==> src/rtl/gray_updown_counter.sv <==
// gray_updown_counter
//   Parametrised up/down Gray-code counter with parallel load, clear, and
//   wrap or saturate handling at the range ends. The Gray output is taken
//   straight from a register, so each count step changes exactly one bit.
//   This makes it safe to sample from another clock domain.
//
// Parameters
//   WIDTH     counter width in bits (>= 2)
//   SAT_MODE  0 = wrap at the range ends, 1 = hold at the range ends
//
// Ports
//   clk, rst   clock; asynchronous active-high reset
//   count_clr  synchronous clear (highest priority)
//   load_en    synchronous load of load_val (binary)
//   count_en   count enable; dir selects 1 = up, 0 = down
//   count      Gray-encoded value (registered)
//   count_bin  binary value (registered, same edge as count)
//   overflow   one-cycle pulse after an up-step taken at MAX
//   underflow  one-cycle pulse after a down-step taken at 0
//   at_max     registered count_bin == MAX
//   at_zero    registered count_bin == 0
module gray_updown_counter #(
  parameter int WIDTH    = 8,
  parameter bit SAT_MODE = 1'b0
) (
  input  logic             clk,
  input  logic             rst,
  input  logic             count_clr,
  input  logic             load_en,
  input  logic [WIDTH-1:0] load_val,
  input  logic             count_en,
  input  logic             dir,
  output logic [WIDTH-1:0] count,
  output logic [WIDTH-1:0] count_bin,
  output logic             overflow,
  output logic             underflow,
  output logic             at_max,
  output logic             at_zero
);

  localparam logic [WIDTH-1:0] MAX  = '1;
  localparam logic [WIDTH-1:0] ZERO = '0;
  localparam logic [WIDTH-1:0] ONE  = WIDTH'(1);

  logic [WIDTH-1:0] bin_q;
  logic [WIDTH-1:0] nxt;
  logic             ovf_nxt;
  logic             udf_nxt;

  // Next-state and flag decode; priority is clear > load > count > hold.
  always_comb begin
    nxt     = bin_q;
    ovf_nxt = 1'b0;
    udf_nxt = 1'b0;
    if (count_clr) begin
      nxt = ZERO;
    end else if (load_en) begin
      nxt = load_val;
    end else if (count_en) begin
      if (dir) begin
        if (bin_q == MAX) begin
          ovf_nxt = 1'b1;
          nxt     = SAT_MODE ? MAX : ZERO;
        end else begin
          nxt = bin_q + ONE;
        end
      end else begin
        if (bin_q == ZERO) begin
          udf_nxt = 1'b1;
          nxt     = SAT_MODE ? ZERO : MAX;
        end else begin
          nxt = bin_q - ONE;
        end
      end
    end
  end

  // Gray and binary views are loaded on the same edge from the same next value,
  // so the two outputs can never be seen disagreeing.
  always_ff @(posedge clk or posedge rst) begin
    if (rst) begin
      bin_q     <= ZERO;
      count     <= ZERO;
      overflow  <= 1'b0;
      underflow <= 1'b0;
      at_max    <= 1'b0;
      at_zero   <= 1'b1;
    end else begin
      bin_q     <= nxt;
      count     <= nxt ^ (nxt >> 1);
      overflow  <= ovf_nxt;
      underflow <= udf_nxt;
      at_max    <= (nxt == MAX);
      at_zero   <= (nxt == ZERO);
    end
  end

  assign count_bin = bin_q;

endmodule

==> config.mk <==
export PLATFORM = asap7
export DESIGN_NAME = gray_updown_counter
export DESIGN_NICKNAME = d
export VERILOG_FILES = /design/src/rtl/gray_updown_counter.sv
export SDC_FILE = /design/constraint.sdc
export NUM_CORES = 1
export LEC_CHECK = 0
export BUFFER_PORTS_ARGS = -buffer_cell BUFx2_ASAP7_75t_R
export CAP_MARGIN = 20
export CORE_MARGIN = 0.5
export CORE_UTILIZATION = 41
export CORNER = WC
export DETAILED_ROUTE_END_ITERATION = 6
export MAX_ROUTING_LAYER = M5
export REMOVE_ABC_BUFFERS = 1
export SYNTH_ARGS = -nofsm -noshare
export SYNTH_HDL_FRONTEND = slang
export SYNTH_SLANG_ARGS = --single-unit
==> constraint.sdc <==
# times in ps, capacitances in fF
create_clock -name clk -period 630 [get_ports clk]
set_clock_uncertainty 20 [all_clocks]
set_input_delay 94.5 -clock clk [delete_from_list [all_inputs] [get_ports clk]]
set_output_delay 94.5 -clock clk [all_outputs]
set_load 2 [all_outputs]
==> asap7_excerpts/config.mk <==
# Some lines of asap7/config.mk
# The design's config.mk overrides what is set with ?=.
export DONT_USE_CELLS          = *x1p*_ASAP7* *xp*_ASAP7*
export DONT_USE_CELLS          += SDF* ICG*
export MIN_ROUTING_LAYER       ?= M2
export MIN_CLK_ROUTING_LAYER   ?= M4
export MAX_ROUTING_LAYER       ?= M7
==> asap7_excerpts/tech.lef <==
# Some lines of asap7/lef/asap7_tech_1x_201209.lef
LAYER M1
  TYPE ROUTING ;
  DIRECTION VERTICAL ;
  PITCH 0.036 ;
  WIDTH 0.018 ;
END M1
LAYER M2
  TYPE ROUTING ;
  DIRECTION HORIZONTAL ;
  WIDTH 0.018 ;
  PITCH 0.045 0.036 ;
END M2
LAYER M3
  TYPE ROUTING ;
  DIRECTION VERTICAL ;
  PITCH 0.036 ;
  WIDTH 0.018 ;
END M3
LAYER M4
  TYPE ROUTING ;
  DIRECTION HORIZONTAL ;
  PITCH 0.048 ;
  WIDTH 0.024 ;
END M4
LAYER M5
  TYPE ROUTING ;
  DIRECTION VERTICAL ;
  PITCH 0.048 ;
  WIDTH 0.024 ;
END M5
LAYER M6
  TYPE ROUTING ;
  DIRECTION HORIZONTAL ;
  PITCH 0.064 ;
  WIDTH 0.032 ;
END M6
LAYER M7
  TYPE ROUTING ;
  DIRECTION VERTICAL ;
  PITCH 0.064 ;
  WIDTH 0.032 ;
  TYPE ROUTING ;
  DIRECTION VERTICAL ;
END M7
# Some lines of asap7/lef/asap7sc7p5t_28_R_1x_220121a.lef
SITE asap7sc7p5t
  CLASS CORE ;
  SIZE 0.054 BY 0.270 ;
END asap7sc7p5t
==> asap7_excerpts/setRC.tcl <==
# Some lines of asap7/setRC.tcl
# Resistance in kohm and capacitance in fF, per um of wire. Final timing uses extracted values instead.
set_layer_rc -layer M2 -resistance 4.62311E-02 -capacitance 1.84542E-01
set_layer_rc -layer M3 -resistance 3.63251E-02 -capacitance 1.53955E-01
set_layer_rc -layer M4 -resistance 2.03083E-02 -capacitance 1.89434E-01
set_layer_rc -layer M5 -resistance 1.93005E-02 -capacitance 1.71593E-01
set_layer_rc -layer M6 -resistance 1.18619E-02 -capacitance 1.76146E-01
set_layer_rc -layer M7 -resistance 1.25311E-02 -capacitance 1.47030E-01
set_wire_rc -signal -resistance 3.23151E-02 -capacitance 1.73323E-01
set_wire_rc -clock -resistance 5.13971E-02 -capacitance 1.44549E-01
==> asap7_excerpts/cells.lib <==
/* Excerpt of the cell library that the flow read, with its values unchanged. Cells: for some kinds
   of gate, the type with the most instances after synthesis (run 1). It also covers part of the
   worst setup path after layout (run 1). Delay tables are given for some arcs of that path, cut to
   the rows and columns near its slews and loads. Where several tables fit an arc's edges, the
   slowest sets its delay; tables that set no delay on this path are left out. Further tables are
   examples, with their first few index points only. Units and nominal conditions, the same in each
   file, are given once. Everything else is left out. */
/* asap7/lib/NLDM/asap7sc7p5t_AO_RVT_SS_nldm_211120.lib.gz */
library (asap7sc7p5t_AO_RVT_SS_nldm_211120) {
  delay_model : table_lookup;
  capacitive_load_unit (1,ff);
  leakage_power_unit : "1pW";
  time_unit : "1ps";
  voltage_unit : "1V";
  input_threshold_pct_fall : 50;
  input_threshold_pct_rise : 50;
  nom_temperature : 100;
  nom_voltage : 0.63;
  output_threshold_pct_fall : 50;
  output_threshold_pct_rise : 50;
  slew_lower_threshold_pct_fall : 10;
  slew_lower_threshold_pct_rise : 10;
  slew_upper_threshold_pct_fall : 90;
  slew_upper_threshold_pct_rise : 90;
  operating_conditions (PVT_0P63V_100C) {
    process : 1;
    temperature : 100;
    voltage : 0.63;
  }
  lu_table_template (delay_template_7x7_x1) {
    variable_1 : input_net_transition;
    variable_2 : total_output_net_capacitance;
  }
  cell (AO221x1_ASAP7_75t_R) {
    area : 0.1458;
    pin (Y) {
      direction : output;
      function : "(A1 * A2) + (B1 * B2) + (C)";
      timing () {
        related_pin : "C";
        timing_sense : positive_unate;
        timing_type : combinational;
        when : "(A1 * !A2 * B1 * !B2)";
        cell_fall (delay_template_7x7_x1) {
          index_1 ("20, 40");
          index_2 ("2.88, 5.76, 11.52");
          values ( \
            "62.5718, 78.1235, 106.804", \
            "67.005, 82.5627, 111.244" \
          );
        }
      }
    }
    pin (A1) {
      direction : input;
      capacitance : 0.437155;
    }
    pin (A2) {
      direction : input;
      capacitance : 0.404668;
    }
    pin (B1) {
      direction : input;
      capacitance : 0.483656;
    }
    pin (B2) {
      direction : input;
      capacitance : 0.451061;
    }
    pin (C) {
      direction : input;
      capacitance : 0.447895;
    }
  }
}
/* asap7/lib/NLDM/asap7sc7p5t_INVBUF_RVT_SS_nldm_220122.lib.gz */
library (asap7sc7p5t_INVBUF_RVT_SS_nldm_211120) {
  cell (INVx1_ASAP7_75t_R) {
    area : 0.04374;
    leakage_power () {
      value : 707.158;
    }
    pin (Y) {
      direction : output;
      function : "!A";
    }
    pin (A) {
      direction : input;
      capacitance : 0.578766;
    }
  }
}
/* asap7/lib/NLDM/asap7sc7p5t_SEQ_RVT_SS_nldm_220123.lib */
library (asap7sc7p5t_SEQ_RVT_SS_nldm_220123) {
  lu_table_template (delay_template_7x7) {
    variable_1 : input_net_transition;
    variable_2 : total_output_net_capacitance;
  }
  power_lut_template (passive_power_template_7x1) {
    variable_1 : input_transition_time;
  }
  cell (DFFASRHQNx1_ASAP7_75t_R) {
    area : 0.37908;
    leakage_power () {
      value : 4004.39;
    }
    pin (QN) {
      direction : output;
      function : "IQN";
      timing () {
        related_pin : "CLK";
        timing_sense : non_unate;
        timing_type : rising_edge;
        cell_rise (delay_template_7x7) {
          index_1 ("20, 40, 80");
          index_2 ("2.88, 5.76, 11.52, 23.04");
          values ( \
            "102.605, 124.919, 163.711, 237.961", \
            "109.524, 131.846, 170.7, 245.036", \
            "120.426, 142.748, 181.592, 255.913" \
          );
        }
      }
    }
    pin (CLK) {
      direction : input;
      capacitance : 0.433982;
      internal_power () {
        when : "(!D * !RESETN * !SETN * !QN)";
        rise_power (passive_power_template_7x1) {
          index_1 ("5, 10, 20");
          values ( \
            "0.212268, 0.210696, 0.208206" \
          );
        }
      }
    }
    pin (D) {
      direction : input;
      capacitance : 0.527811;
    }
    pin (RESETN) {
      direction : input;
      capacitance : 0.704025;
    }
    pin (SETN) {
      direction : input;
      capacitance : 1.02641;
    }
    ff (IQN,IQNN) {
      clear : "!SETN";
      clocked_on : "CLK";
      next_state : "!D";
      preset : "!RESETN";
    }
  }
}
/* asap7/lib/NLDM/asap7sc7p5t_SIMPLE_RVT_SS_nldm_211120.lib.gz */
library (asap7sc7p5t_SIMPLE_RVT_SS_nldm_211120) {
  lu_table_template (delay_template_7x7_x1) {
    variable_1 : input_net_transition;
    variable_2 : total_output_net_capacitance;
  }
  cell (AND3x1_ASAP7_75t_R) {
    area : 0.08748;
    leakage_power () {
      value : 1507.8;
    }
    pin (Y) {
      direction : output;
      function : "(A * B * C)";
    }
    pin (A) {
      direction : input;
      capacitance : 0.548668;
    }
    pin (B) {
      direction : input;
      capacitance : 0.511133;
    }
    pin (C) {
      direction : input;
      capacitance : 0.510343;
    }
  }
  cell (AND5x1_ASAP7_75t_R) {
    area : 0.11664;
    pin (Y) {
      direction : output;
      function : "(A * B * C * D * E)";
      timing () {
        related_pin : "D";
        timing_sense : positive_unate;
        timing_type : combinational;
        cell_fall (delay_template_7x7_x1) {
          index_1 ("40, 80, 160");
          index_2 ("5.76, 11.52, 23.04");
          values ( \
            "70.1828, 98.3642, 154.269", \
            "82.8294, 111.037, 166.937", \
            "100.494, 128.807, 184.713" \
          );
        }
      }
    }
    pin (A) {
      direction : input;
      capacitance : 0.481024;
    }
    pin (B) {
      direction : input;
      capacitance : 0.433086;
    }
    pin (C) {
      direction : input;
      capacitance : 0.431762;
    }
    pin (D) {
      direction : input;
      capacitance : 0.431474;
    }
    pin (E) {
      direction : input;
      capacitance : 0.469494;
    }
  }
  cell (NOR3x2_ASAP7_75t_R) {
    area : 0.2916;
    pin (Y) {
      direction : output;
      function : "(!A * !B * !C)";
      timing () {
        related_pin : "C";
        timing_sense : negative_unate;
        timing_type : combinational;
        cell_rise (delay_template_7x7_x1) {
          index_1 ("20, 40");
          index_2 ("1.44, 2.88");
          values ( \
            "22.098, 26.8548", \
            "25.7144, 30.8963" \
          );
        }
      }
    }
    pin (A) {
      direction : input;
      capacitance : 2.50344;
    }
    pin (B) {
      direction : input;
      capacitance : 2.43679;
    }
    pin (C) {
      direction : input;
      capacitance : 2.24021;
    }
  }
  cell (OR2x2_ASAP7_75t_R) {
    area : 0.08748;
    pin (Y) {
      direction : output;
      function : "(A) + (B)";
      timing () {
        related_pin : "A";
        timing_sense : positive_unate;
        timing_type : combinational;
        cell_fall (delay_template_7x7_x1) {
          index_1 ("40, 80");
          index_2 ("1.44, 2.88");
          values ( \
            "44.2834, 49.4875", \
            "52.104, 57.5934" \
          );
        }
      }
    }
    pin (A) {
      direction : input;
      capacitance : 0.473034;
    }
    pin (B) {
      direction : input;
      capacitance : 0.486821;
    }
  }
  cell (OR3x1_ASAP7_75t_R) {
    area : 0.08748;
    leakage_power () {
      value : 1201.74;
    }
    pin (Y) {
      direction : output;
      function : "(A) + (B) + (C)";
    }
    pin (A) {
      direction : input;
      capacitance : 0.549179;
    }
    pin (B) {
      direction : input;
      capacitance : 0.510903;
    }
    pin (C) {
      direction : input;
      capacitance : 0.511424;
    }
  }
  cell (XNOR2x2_ASAP7_75t_R) {
    area : 0.16038;
    leakage_power () {
      value : 3279.96;
    }
    pin (Y) {
      direction : output;
      function : "(A * B) + (!A * !B)";
    }
    pin (A) {
      direction : input;
      capacitance : 0.902191;
    }
    pin (B) {
      direction : input;
      capacitance : 0.858791;
    }
  }
}
# After elaboration in Yosys (flattened, before gate mapping)
# Cells that the tools add are included.
# W data, S select, Z words.
# totals
register_bits	20
input_bits	14
output_inout_bits	20
wordCells	29
# classes
n_addsub	2
eq_ne	2
mux	16
bitwise_logic	1
n_reduce_logical	2
# op_table
op	n
$mux W8	6
$eq A8 B8 Y1 const B	2
$logic_not A8 Y1	2
$mux W1	10
$add A8 B1 Y8 const B	1
$sub A8 B1 Y8 const B	1
$xor A8 B7 Y8	1

# Logic depth before layout (Yosys ltp)
# Gate-level depths: netlist (run 1).
# depth
ltp_word	7
depth_mapped	8
mapped_depth_nobuf	6

# Worst setup path after synthesis (run 1)
# No wires, ideal clock.
# synth_timing
kind	flip-flop to flip-flop
from	reg bin_q[0], in the netlist count_bin[0]
to	reg at_zero
setup_time_ps	37.4
arrival_ps	400.2
required_ps	572.6
path_slack_ps	172.4
path_stages_with_launch	9
path_buffers	2
synth_period_minus_slack_ps	457.6
cell_sequence	DFFASRHQNx1 BUFx12f XOR2x1 AND2x4 XNOR2x1 OA211x2 BUFx6f OR4x1 NOR3x2
# synth_via
elab_chain_cells	7
elab_cells_between_ends	11
cone_classes	2 x add/sub; 1 x eq/ne; 6 x mux; 2 x reduce/logical
# synth_lines
element	line	rtl
from (decl)	45	logic [WIDTH-1:0] bin_q;
from (signal assigned)	89	bin_q <= nxt;
$sub A8 B1 Y8 (tied with other cells)	72	nxt = bin_q - ONE;
$mux W8, on equally long branches	68, 61	
$mux W8 *	60	if (dir) begin
$mux W8 *	59	end else if (count_en) begin
$mux W8 *	57	end else if (load_en) begin
$mux W8 *	55	if (count_clr) begin
named net nxt[1]	46	logic [WIDTH-1:0] nxt;
$logic_not A8 Y1 *	94	at_zero <= (nxt == ZERO);
to (signal assigned)	94	
to (decl)	38	output logic at_zero
# The timed path passes the listed nets; every way through them passes the cells marked *.

# Worst setup path in the final report (run 1)
# layout_timing
from	reg bin_q[0], in the netlist count_bin[0]
to	reg at_zero
# layout_via
elab_chain_cells	7
elab_cells_between_ends	11
cone_classes	2 x add/sub; 1 x eq/ne; 6 x mux; 2 x reduce/logical
# layout_lines
element	line
$sub A8 B1 Y8 (tied with other cells)	72
$mux W8, on equally long branches	68, 61
$mux W8	60
$mux W8 *	59
$mux W8 *	57
$mux W8 *	55
$logic_not A8 Y1 *	94
# Mark *: on every way between the ends. The rest lies on a longest branch, timed or not.

# Use of the excerpt's cells after synthesis (run 1)
# synth_cell_usage
cell	n	total_area_um2
INVx1	23	1.006
DFFASRHQNx1	19	7.203
AND3x1	8	0.700
AND5x1	7	0.816
OR3x1	6	0.525
XNOR2x2	4	0.642
AO221x1	2	0.292
OR2x2	2	0.175
NOR3x2	1	0.292
other types (34)	65	8.063
all cells	137	19.712

# Cell delays on the worst setup path of the routed design (run 1)
# With extracted wires. A load is pins plus wire; the timer also models wire resistance, so a delay can differ from the table's value at that load.
# layout_path_start
kind	flip-flop to flip-flop
launch_clk_at_ps	67.8
# layout_arcs
cell	arc	edge_in_out	input_wire_delay_ps	input_slew_ps	output_load_fF	cell_delay_ps	out_arrival_ps
DFFASRHQNx1	CLK -> QN	rise -> rise	0.0	51.5	8.66	154.1	221.9
NOR2x1	A -> Y	rise -> fall	0.7	145.8	1.56	52.5	275.1
AND5x1	D -> Y	fall -> fall	0.1	52.1	3.23	61.5	336.7
OA211x2	A1 -> Y	fall -> fall	0.2	40.0	0.59	53.3	390.2
AO221x1	C -> Y	fall -> fall	0.0	20.2	4.17	69.4	459.7
OR2x2	A -> Y	fall -> fall	0.2	55.3	2.27	50.3	510.2
NOR3x2	C -> Y	fall -> rise	0.2	22.7	0.61	19.8	530.2
# layout_capture
arrival_ps	530.2
required_ps	656.4
path_slack_ps	126.2

==> impl_table.tex, run 1 <==
\begin{tabular}{lr}
\hline
Metric & Value \\
\hline
\multicolumn{2}{l}{\textbf{Run status}} \\
Run status & completed \\
\multicolumn{2}{l}{\textbf{Timing}} \\
Share of the clock period used by the worst path & 79.97\% \\
Setup TNS & 0 ps \\
Setup violations, final & 0 \\
Total count of hold-check failures in the final report & 0 \\
Post-route minimum period & 503.8 ps \\
Fmax achieved & 1985 MHz \\
Slew at the pin closest to its max-slew limit & 255.9 ps \\
Final number of max-transition violations & 0 \\
Max-slew headroom at the worst pin & 20.05\% \\
Setup repair after global routing missed its margin & false \\
\multicolumn{2}{l}{\textbf{Power}} \\
Net switching power of the design & 0.02300 mW \\
Int Power & 0.03939 mW \\
Total power divided by cell area & 2708 mW/mm\^{}2 \\
Maximum vdd drop & 0.6786 mV \\
Sequential cell fraction of total power & 41.2\% \\
Share of power burned in the clock network & 21.6\% \\
Switching power share of the total & 36.74\% \\
Combinational cell fraction of total power & 37.2\% \\
Static leakage & 219.9 nW \\
\multicolumn{2}{l}{\textbf{Setup path}} \\
Arrival time worst endpoint & 530 ps \\
Required arrival time at the worst endpoint & 656 ps \\
Cell family with most CP delay & simple AND/OR/NAND/NOR gates \\
Element type at the critical path end & flop \\
CP max FO & 7 \\
Crit path largest cell delay & 154 ps \\
R2r worst-path depth & 6 \\
Number of buffer and inverter stages on the critical path & 0 \\
Class of the most critical setup path & reg -> reg \\
Worst-path cell with the longest stage delay & DFFASRHQNx1\_ASAP7\_75t\_R \\
CP Depth & 6 \\
Critical-path cell list & NOR2x1 -> AND5x1 -> OA211x2 -> AO221x1 -> OR2x2 -> NOR3x2 \\
Crit path launch type & flop \\
\multicolumn{2}{l}{\textbf{Routing}} \\
Post-detailed-route via-to-cell ratio & 5.832 \\
DR WL/cell & 1.547 um \\
Antenna Nets Post-Route & 0 \\
Detailed-route DRC error count & 0 \\
DRT Pass-1 Iters & 3 \\
Number of DRC violations after detailed-routing iteration 0 & 17 \\
Via count & 1353 \\
Post-detailed-routing wire length & 359 um \\
\multicolumn{2}{l}{\textbf{Clock network}} \\
Number of hold buffers added after CTS & 0 \\
Num CTS Buffers & 3 \\
Post-cts resize count & 0 \\
Maximum number of buffers from clock root to sink & 2 \\
Cell at the root of the clock tree & BUFx2\_ASAP7\_75t\_R \\
Post-CTS repair timing setup buffer count & 0 \\
\# H-tree levels & 1 \\
Clock tree from TritonCTS & built \\
Skew-Pair Late Insertion Delay & 68 ps \\
Clock input transition at the sequential cells of the worst setup and hold paths & 51 ps \\
Clock sink count & 19 \\
\multicolumn{2}{l}{\textbf{Floorplanning}} \\
Die outline area & 62.93 um\^{}2 \\
Std cell rows & 25 \\
Num ports & 34 \\
Initial core utilization & 42.58\% \\
Horizontal extent of the die & 7.933 um \\
Core box area & 46.29 um\^{}2 \\
Floorplan die height & 7.933 um \\
\multicolumn{2}{l}{\textbf{Synthesis}} \\
Cells after Synth & 137 \\
Top cells by area, synth & DFFASRHQNx1\_ASAP7\_75t\_R 37\%, INVx1\_ASAP7\_75t\_R 5.1\%, AND5x1\_ASAP7\_75t\_R 4.1\% \\
Ranking of synthesized cells by instance count & 23 x INVx1\_ASAP7\_75t\_R, 19 x DFFASRHQNx1\_ASAP7\_75t\_R, 8 x AND3x1\_ASAP7\_75t\_R \\
Area fraction of the dominant cell type after synthesis & 36.54\% \\
Ys async rst share & 100.0\% \\
Area leader, netlist & DFFASRHQNx1\_ASAP7\_75t\_R \\
Warning count from the yosys run & 1 \\
Count leader, synth & INVx1\_ASAP7\_75t\_R \\
Fraction of the yosys area taken by sequential cells & 36.54\% \\
Yosys cell types & 43 \\
Dominant register cell in the synthesized netlist & DFFASRHQNx1\_ASAP7\_75t\_R \\
Synth Area per Inst & 0.1439 um\^{}2 \\
Cell Area, Synth & 19.71 um\^{}2 \\
Number of flip-flops and latches in the synthesized netlist & 19 \\
\multicolumn{2}{l}{\textbf{Cells and area}} \\
Antenna cell count & 0 \\
Syn-to-layout area delta & 17.31\% \\
Count of non-filler cells in the finished layout & 232 \\
Layout Nets & 197 \\
Fraction of layout instances using a drive strength above 1 & 39.56\% \\
\multicolumn{2}{l}{\textbf{Global routing}} \\
Number of global-route vias before repair & 1351 \\
Pin count of the biggest net entering global routing & 20 \\
Global Route Usage Sum & 10.09\% \\
Global-route wire length before repair & 592 um \\
Total global routing overflow & 0 \\
\multicolumn{2}{l}{\textbf{Min path}} \\
Hold/Removal Path Class & in -> async \\
\multicolumn{2}{l}{\textbf{Placement}} \\
Input/output buffers & 33 \\
Placed insts & 228 \\
HPWL reported at the end of detailed placement & 285.5 um \\
Final weighted congestion of routability-driven global placement & 0.5290 \\
\multicolumn{2}{l}{\textbf{Job}} \\
Number of max-cap violations & 0 \\
\hline
\end{tabular}
## area by class of cell
| type | instances | area (um^2) |
|---|---|---|
| clock buffer | 4 | 0.2916 |
| fill | 260 | 23.17 |
| inverter | 30 | 1.560 |
| multi-input combinational | 77 | 9.375 |
| sequential | 19 | 7.203 |
| tap | 50 | 1.458 |
| tie | 19 | 0.8311 |
| timing repair buffer | 33 | 2.406 |
## routing by layer
metal	track usage, %	up-vias	routed length [um]
M1	-	530	-
M2	16.04	727	125
M3	16.69	72	187
M4	1.393	24	23
M5	3.501	0	22
M6	-	0	0
M7	-	-	0
## power by group through the flow
stage	Sequential (mW)	Combinational [mW]	Clock, mW
3_3_place_gp	0.0264	0.0232	0
2_1_floorplan	0.0260	0.0168	0
6_report	0.0258	0.0233	0.0135
4_1_cts	0.0258	0.0234	0.0139
5_1_grt	0.0260	0.0245	0.0147
3_5_place_dp	0.0264	0.0234	0
## per-stage QoR
stage	instance area [um^2]	worst slack, ps	power (mW)	utilization (%)	hold slack, ps
floorplan	18.97	148.9	0.04281	-	84.90
global placement	22.83	128.1	0.04959	49.32	99.14
detailed placement	22.83	119.0	0.04981	49.32	102.3
CTS	23.12	127.8	0.06316	49.95	65.28
global route	23.12	111.9	0.06522	49.95	65.78
finish	23.12	126.2	0.06262	49.95	63.89
## final timing paths
path	slack (ps)	end	startpoint
worst max-delay path	126	at_zero	count_bin[0]
worst min-delay path	64	count[5]	rst
worst max register to register	126	at_zero	count_bin[0]
worst min register to register	102	underflow	count_bin[7]
max in group asynchronous	419	at_zero	rst
min in group clk	69	underflow	count_en
## cells by family (layout without fill, tap and decap cells)
logic type                Yosys count  in the layout  synth area share, %
buffers and inverters              40             67                15.68
DFF                                19             19                36.54
xor gates and xnor gates           10             10                8.284
AOI/OAI and AO/OA                  18             18                12.43
and+or+nand+nor                    49             49                26.85
other                               1             19               0.2219
## flip-flops by register name, indices dropped and copies added, names as in the netlist
register   count
count_bin      8
overflow       1
at_zero        1
underflow      1
count          7
at_max         1
## cells in the final DEF (no fill, tap or decap), types with 2 or more instances in the layout
cell	n
AND2x4_ASAP7_75t_R	2
DFFASRHQNx1_ASAP7_75t_R	19
OA211x2_ASAP7_75t_R	3
OR3x1_ASAP7_75t_R	6
AND3x1_ASAP7_75t_R	8
INVx2_ASAP7_75t_R	4
AND4x1_ASAP7_75t_R	5
NOR2x1_ASAP7_75t_R	4
AO32x1_ASAP7_75t_R	2
BUFx2_ASAP7_75t_R	37
OR4x1_ASAP7_75t_R	3
AND5x1_ASAP7_75t_R	7
AO21x1_ASAP7_75t_R	2
AO221x1_ASAP7_75t_R	2
XNOR2x2_ASAP7_75t_R	4
AND2x2_ASAP7_75t_R	5
INVx1_ASAP7_75t_R	23
OAI21x1_ASAP7_75t_R	3
OR2x2_ASAP7_75t_R	2
XOR2x2_ASAP7_75t_R	4
TIEHIx1_ASAP7_75t_R	19
## worst reg2reg max path: stages (launching register included)
cell and delay, ps:
DFFASRHQNx1_ASAP7_75t_R 154, NOR2x1_ASAP7_75t_R 53, AND5x1_ASAP7_75t_R 62, OA211x2_ASAP7_75t_R 53
AO221x1_ASAP7_75t_R 70, OR2x2_ASAP7_75t_R 51, NOR3x2_ASAP7_75t_R 20
Note: power is estimated with default switching activity, not from simulation.
==> inputs of run 2 (changes only) <==
- PLACE_DENSITY: default -> 0.67
- clock period: 630 -> 405 ps (I/O delays scaled with it)
==> run 2 against run 1 <==
Effect of this change: the flow now finishes with violations (negative setup slack); worst hold slack lost 36 ps; clock power is 110% higher; core utilization is 11 points higher; fmax grew 10%; combinational power is 120% higher; sequential power is 48% higher; die area unchanged; setup slack lost 180 ps; total power increased by 87%; first-iteration DRC count up 53%; register-to-register slack worse by 180 ps; design area increased by 21%; largest power group is now combinational cells.
==> impl_table.tex, run 2 (synthesis gave the netlist of run 1 again) <==
\begin{tabular}{lr}
\hline
Metric & Value \\
\hline
\multicolumn{2}{l}{\textbf{Floorplanning}} \\
Floorplan die height & 7.933 um (unchanged) \\
Horizontal extent of the die & 7.933 um (unchanged) \\
Initial core utilization & 42.58\% (unchanged) \\
Num ports & 34 (unchanged) \\
Die outline area & 62.93 um\^{}2 (unchanged) \\
Std cell rows & 25 (unchanged) \\
Core box area & 46.29 um\^{}2 (unchanged) \\
\multicolumn{2}{l}{\textbf{Timing}} \\
Setup TNS & -325.0 ps (-325.0 ps) \\
Max-slew headroom at the worst pin & 20.01\% (-0.034 points) \\
Final number of max-transition violations & 0 (unchanged) \\
Setup repair after global routing missed its margin & true \\
Post-route worst setup slack & -52.90 ps (-179.1 ps) \\
Setup violations, final & 11 (+11) \\
Slew at the pin closest to its max-slew limit & 256.0 ps (+0.1087 ps) \\
Share of the clock period used by the worst path & 113.1\% (+33 points) \\
Post-route minimum period & 457.9 ps (-45.91 ps) \\
Fmax achieved & 2184 MHz (+10\%) \\
Total count of hold-check failures in the final report & 0 (unchanged) \\
\multicolumn{2}{l}{\textbf{Placement}} \\
Input/output buffers & 33 (unchanged) \\
Placement Cell Area & 25.34 um\^{}2 (+11\%) \\
HPWL reported at the end of detailed placement & 329.8 um (+16\%) \\
Final weighted congestion of routability-driven global placement & 0.5541 (+4.7\%) \\
Placed insts & 258 (+13\%) \\
\multicolumn{2}{l}{\textbf{Routing}} \\
Number of DRC violations after detailed-routing iteration 0 & 26 (+9) \\
Antenna Nets Post-Route & 0 (unchanged) \\
DR WL/cell & 1.564 um (+1.1\%) \\
DRT Pass-1 Iters & 4 (+1) \\
Via count & 1588 (+17\%) \\
Post-detailed-route via-to-cell ratio & 5.817 (-0.26\%) \\
Detailed-route DRC error count & 0 (unchanged) \\
Post-detailed-routing wire length & 427 um (+19\%) \\
\multicolumn{2}{l}{\textbf{Global routing}} \\
Global Route Usage Sum & 11.51\% (+1.4 points) \\
Pin count of the biggest net entering global routing & 20 (unchanged) \\
Total global routing overflow & 0 (unchanged) \\
Number of global-route vias before repair & 1506 (+11\%) \\
Global-route wire length before repair & 674 um (+14\%) \\
\multicolumn{2}{l}{\textbf{Cells and area}} \\
Most common cell after layout, fill and taps aside & BUFx2\_ASAP7\_75t\_R \\
Filler cell count & 246 (-5.4\%) \\
Number of flip-flops in the largest register & 8 (unchanged) \\
Sequential cell area in the final layout & 7.203 um\^{}2 (unchanged) \\
Commonest cells after routing, fill and taps aside & 56 x BUFx2\_ASAP7\_75t\_R, 23 x INVx1\_ASAP7\_75t\_R, 19 x DFFASRHQNx1\_ASAP7\_75t\_R, 19 x TIEHIx1\_ASAP7\_75t\_R, 11 x BUFx6f\_ASAP7\_75t\_R \\
Fraction of layout instances using a drive strength above 1 & 54.26\% (+15 points) \\
Syn-to-layout area delta & 42.31\% \\
Layout Nets & 238 (+21\%) \\
Final design instance area without fill & 28.05 um\^{}2 (+21\%) \\
Count of non-filler cells in the finished layout & 273 (+18\%) \\
Antenna cell count & 0 (unchanged) \\
Area of the multi-input gates & 10.22 um\^{}2 (+9.0\%) \\
\multicolumn{2}{l}{\textbf{Setup path}} \\
Flop2flop setup slack & -53 ps (-179 ps) \\
Crit path launch type & flop \\
Startpoint of the lowest-slack register-to-register path & count\_bin[2] \\
Element type at the critical path end & flop \\
CP max FO & 5 (-2) \\
R2r worst-path depth & 8 (+2) \\
Required arrival time at the worst endpoint & 428 ps (-228 ps) \\
Arrival time worst endpoint & 481 ps (-49 ps) \\
Class of the most critical setup path & reg -> reg \\
Critical R2R Capture & at\_zero \\
\multicolumn{2}{l}{\textbf{Job}} \\
Number of max-cap violations & 0 (unchanged) \\
\multicolumn{2}{l}{\textbf{Clock network}} \\
Number of hold buffers added after CTS & 0 (unchanged) \\
Maximum number of buffers from clock root to sink & 2 (unchanged) \\
Num CTS Buffers & 3 (unchanged) \\
\# H-tree levels & 1 (unchanged) \\
Clock input transition at the sequential cells of the worst setup and hold paths & 55 ps (+3 ps) \\
Clock sink count & 19 (unchanged) \\
Cell at the root of the clock tree & BUFx2\_ASAP7\_75t\_R \\
Clock tree from TritonCTS & built \\
Skew-Pair Late Insertion Delay & 70 ps (+2 ps) \\
\multicolumn{2}{l}{\textbf{Power}} \\
Static leakage & 318.9 nW (+45\%) \\
Total power divided by cell area & 4167 mW/mm\^{}2 (+54\%) \\
Maximum vdd drop & 1.429 mV (+110\%) \\
\multicolumn{2}{l}{\textbf{Run status}} \\
Run status & finished with violations \\
Violations in the final reports & negative setup slack \\
\multicolumn{2}{l}{\textbf{Min path}} \\
Hold/Removal Path Class & in -> async \\
\hline
\end{tabular}
[run 2: changes by cell type in the layout (fill, tap and decap cells not counted), moves of 4 or more]
cell                change
BUFx6f_ASAP7_75t_R     +11
BUFx3_ASAP7_75t_R      +10
AND5x1_ASAP7_75t_R      -4
AND5x2_ASAP7_75t_R      +4
BUFx2_ASAP7_75t_R      +19
[run 2: worst max-delay path, stage by stage (launching register included)]
cell,delay (ps)
DFFASRHQNx1_ASAP7_75t_R,120
BUFx3_ASAP7_75t_R,44
NOR2x2_ASAP7_75t_R,19
AND5x2_ASAP7_75t_R,52
BUFx6f_ASAP7_75t_R,28
OAI21x1_ASAP7_75t_R,14
AO221x2_ASAP7_75t_R,66
OR2x2_ASAP7_75t_R,46
NOR3x2_ASAP7_75t_R,20
[run 2: cell type report]
| cell class | instances | area share [%] |
|---|---|---|
| repair buffers | 74 | 22.61 |
| inverters | 30 | 5.613 |
| tie cells | 19 | 2.963 |
| multi-input cells | 77 | 36.43 |
| flip-flops and latches | 19 | 25.68 |
| well taps | 50 | 5.198 |
| clock buffers | 4 | 1.507 |
[run 2: power by group]
group	total (mW)	internal (mW)	switching [mW]	leakage (nW)
registers	0.0383	0.0360	0.00229	39.8
logic	0.0503	0.0260	0.0240	272
clock network	0.0283	0.0141	0.0142	7.07
[run 2: worst max-delay path by stage]
stage	startpoint	cells after the start	endpoint
detailed placement	count_bin[0]	6	at_max
global route	count_bin[2]	8	at_zero
CTS	count_bin[2]	7	at_max
finish	count_bin[2]	8	at_zero
floorplan	count_bin[0]	6	at_zero
global placement	count_bin[0]	6	at_max
[run 2: stage by stage]
stage               power (mW)  hold slack [ps]  utilization (%)  worst slack (ps)
CTS                     0.1140            31.08            58.46            -49.65
detailed placement     0.08356            95.90            54.74            -55.57
global placement       0.08285            98.11            54.74            -45.28
finish                  0.1169            27.50            60.60            -52.90
global route            0.1205            33.62            60.60            -56.81
floorplan              0.06650            51.15                -            -76.11
[run 2: repair_timing]
action	in CTS	in global routing
pin swaps	16	17
setup buffers	5	7
gates resized for setup	11	10
endpoints found under the setup margin	12	13
[run 2: routing by layer]
layer / up-vias / track usage, % / share of wire [%] / routed length, um
M2: 854 / 18.38 / 35 / 150
M3: 106 / 19.70 / 53 / 225
M7: - / - / 0 / 0
M6: 0 / - / 0 / 0
M5: 0 / 2.480 / 3.3 / 14
M1: 612 / - / - / -
M4: 16 / 2.089 / 8.4 / 36
==> inputs of run 3 (changes only) <==
- CELL_PAD_IN_SITES_DETAIL_PLACEMENT: default -> 1
- CELL_PAD_IN_SITES_GLOBAL_PLACEMENT: default -> 1
- PLACE_DENSITY: 0.67 -> default
- PLACE_DENSITY_LB_ADDON: default -> 0.1
- clock period: 405 -> 500 ps (I/O delays scaled with it)
==> run 3 against run 2 <==
Effect of this change: the run now ends clean; count of clock-buffer cells in the layout decreased by 1; critical path depth fell by 1; fmax down 3.1%; die area stayed put; core utilization down 9.1 points; setup slack improved by 81 ps; sequential power shrank 18%; highest routed layer unchanged.
==> impl_table.tex, run 3 (synthesis gave the netlist of run 1 again) <==
\begin{tabular}{lr}
\hline
Metric & Value \\
\hline
\multicolumn{2}{l}{\textbf{Clock network}} \\
Maximum number of buffers from clock root to sink & 2 (unchanged) \\
Post-CTS repair timing setup buffer count & 0 (-5) \\
Post-cts resize count & 0 (-11) \\
\# H-tree levels & 1 (unchanged) \\
Num CTS Buffers & 3 (unchanged) \\
Skew-Pair Late Insertion Delay & 72 ps (+3 ps) \\
Number of hold buffers added after CTS & 0 (unchanged) \\
Clock input transition at the sequential cells of the worst setup and hold paths & 60 ps (+5 ps) \\
Cell at the root of the clock tree & BUFx2\_ASAP7\_75t\_R \\
Clock tree from TritonCTS & built \\
Clock sink count & 19 (unchanged) \\
\multicolumn{2}{l}{\textbf{Cells and area}} \\
Layout Nets & 205 (-14\%) \\
Commonest cells after routing, fill and taps aside & 41 x BUFx2\_ASAP7\_75t\_R, 23 x INVx1\_ASAP7\_75t\_R, 19 x DFFASRHQNx1\_ASAP7\_75t\_R, 19 x TIEHIx1\_ASAP7\_75t\_R, 8 x AND3x1\_ASAP7\_75t\_R \\
Number of flip-flops in the largest register & 8 (unchanged) \\
Most common cell after layout, fill and taps aside & BUFx2\_ASAP7\_75t\_R \\
Syn-to-layout area delta & 20.86\% \\
Antenna cell count & 0 (unchanged) \\
Fraction of layout instances using a drive strength above 1 & 42.11\% (-12 points) \\
\multicolumn{2}{l}{\textbf{Timing}} \\
Setup TNS & 0 ps (+325.0 ps) \\
Setup violations, final & 0 (-11) \\
Slew at the pin closest to its max-slew limit & 265.5 ps (+9.565 ps) \\
Max-slew headroom at the worst pin & 17.02\% (-3.0 points) \\
Total count of hold-check failures in the final report & 0 (unchanged) \\
Post-route minimum period & 472.3 ps (+14.45 ps) \\
Fmax achieved & 2117 MHz (-3.1\%) \\
Setup repair after global routing missed its margin & false \\
Final number of max-transition violations & 0 (unchanged) \\
Share of the clock period used by the worst path & 94.47\% (-19 points) \\
\multicolumn{2}{l}{\textbf{Routing}} \\
DRT Pass-1 Iters & 2 (-2) \\
Detailed-route DRC error count & 0 (unchanged) \\
Post-detailed-route via-to-cell ratio & 5.842 (+0.43\%) \\
Via count & 1402 (-12\%) \\
DR WL/cell & 1.658 um (+6.0\%) \\
Post-detailed-routing wire length & 398 um (-6.8\%) \\
Antenna Nets Post-Route & 0 (unchanged) \\
Number of DRC violations after detailed-routing iteration 0 & 25 (-3.8\%) \\
\multicolumn{2}{l}{\textbf{Setup path}} \\
Element type at the critical path end & flop \\
Crit path launch type & flop \\
Required arrival time at the worst endpoint & 532 ps (+104 ps) \\
Arrival time worst endpoint & 504 ps (+23 ps) \\
CP max FO & 7 (+2) \\
Class of the most critical setup path & reg -> reg \\
\multicolumn{2}{l}{\textbf{Power}} \\
Maximum vdd drop & 0.8130 mV (-43\%) \\
Total power divided by cell area & 3419 mW/mm\^{}2 (-18\%) \\
Total power after layout & 0.08146 mW (-30\%) \\
Static leakage & 231.7 nW (-27\%) \\
\multicolumn{2}{l}{\textbf{Global routing}} \\
Number of global-route vias before repair & 1424 (-5.4\%) \\
Global-route wire length before repair & 650 um (-3.6\%) \\
Pin count of the biggest net entering global routing & 20 (unchanged) \\
Total global routing overflow & 0 (unchanged) \\
Global Route Usage Sum & 11.29\% (-0.22 points) \\
\multicolumn{2}{l}{\textbf{Floorplanning}} \\
Floorplan die height & 7.933 um (unchanged) \\
Num ports & 34 (unchanged) \\
Horizontal extent of the die & 7.933 um (unchanged) \\
Initial core utilization & 42.58\% (unchanged) \\
Std cell rows & 25 (unchanged) \\
Core box area & 46.29 um\^{}2 (unchanged) \\
Die outline area & 62.93 um\^{}2 (unchanged) \\
\multicolumn{2}{l}{\textbf{Placement}} \\
Input/output buffers & 33 (unchanged) \\
Final weighted congestion of routability-driven global placement & 0.5064 (-8.6\%) \\
HPWL reported at the end of detailed placement & 313.3 um (-5.0\%) \\
\multicolumn{2}{l}{\textbf{Job}} \\
Number of max-cap violations & 0 (unchanged) \\
\multicolumn{2}{l}{\textbf{Run status}} \\
Run status & completed \\
\multicolumn{2}{l}{\textbf{Min path}} \\
Hold/Removal Path Class & in -> async \\
\hline
\end{tabular}
==> run 3: routing by layer <==
layer / track usage, % / share of wire (%) / vias to the layer above / routed length [um]
M7: - / 0 / - / 0
M6: - / 0 / 0 / 0
M4: 2.019 / 7.5 / 26 / 30
M3: 17.61 / 50 / 82 / 198
M1: - / - / 546 / -
M2: 19.16 / 37 / 748 / 147
M5: 3.501 / 5.5 / 0 / 22
==> run 3: metrics by stage <==
| stage | setup slack [ps] | util (%) | hold slack, ps | instances | cell area [um^2] |
|---|---|---|---|---|---|
| after floorplan | 18.89 | - | 65.40 | 145 | 18.97 |
| after global placement | 30.97 | 50.80 | 98.68 | 236 | 23.52 |
| after detailed placement | 29.51 | 50.80 | 99.53 | 236 | 23.52 |
| after CTS | 26.69 | 51.46 | 45.83 | 240 | 23.82 |
| after global routing | 14.47 | 51.46 | 42.34 | 240 | 23.82 |
| final | 27.65 | 51.46 | 41.30 | 240 | 23.82 |
==> run 3: area by class of cell <==
class	instances	area, um^2
well taps	50	1.458
inverters	30	1.560
repair buffers	41	3.091
clock inverters	1	0.08748
clock buffers	3	0.2187
fillers	336	22.47
multi-input cells	77	9.375
flip-flops and latches	19	7.203
tie cells	19	0.8311
==> run 3: path summary, 6_finish.rpt <==
kind | from | endpoint | slack, ps | cells past startpoint
min in group clk | load_val[2] | count_bin[2] | 52 | 3
max in group asynchronous | rst | at_zero | 307 | 2
worst min-delay path | rst | count_bin[4] | 41 | 2
worst max-delay path | count_bin[0] | at_zero | 28 | 7
worst max register to register | count_bin[0] | at_zero | 28 | 7
worst min register to register | count_bin[7] | underflow | 98 | 1
==> run 3: report_power, final <==
part / total, mW / switching [mW] / internal (mW) / leakage (nW)
Clock: 0.0183 / 0.0126 / 0.00572 / 4.24
Sequential: 0.0313 / 0.00214 / 0.0291 / 39.8
Combinational: 0.0318 / 0.0166 / 0.0150 / 188
==> run 3: critical path: stages (launching register included) <==
cell	delay, ps
DFFASRHQNx1_ASAP7_75t_R	95
BUFx3_ASAP7_75t_R	48
NOR2x1_ASAP7_75t_R	33
AND5x1_ASAP7_75t_R	59
OA211x2_ASAP7_75t_R	53
AO221x1_ASAP7_75t_R	70
OR2x2_ASAP7_75t_R	51
NOR3x2_ASAP7_75t_R	20
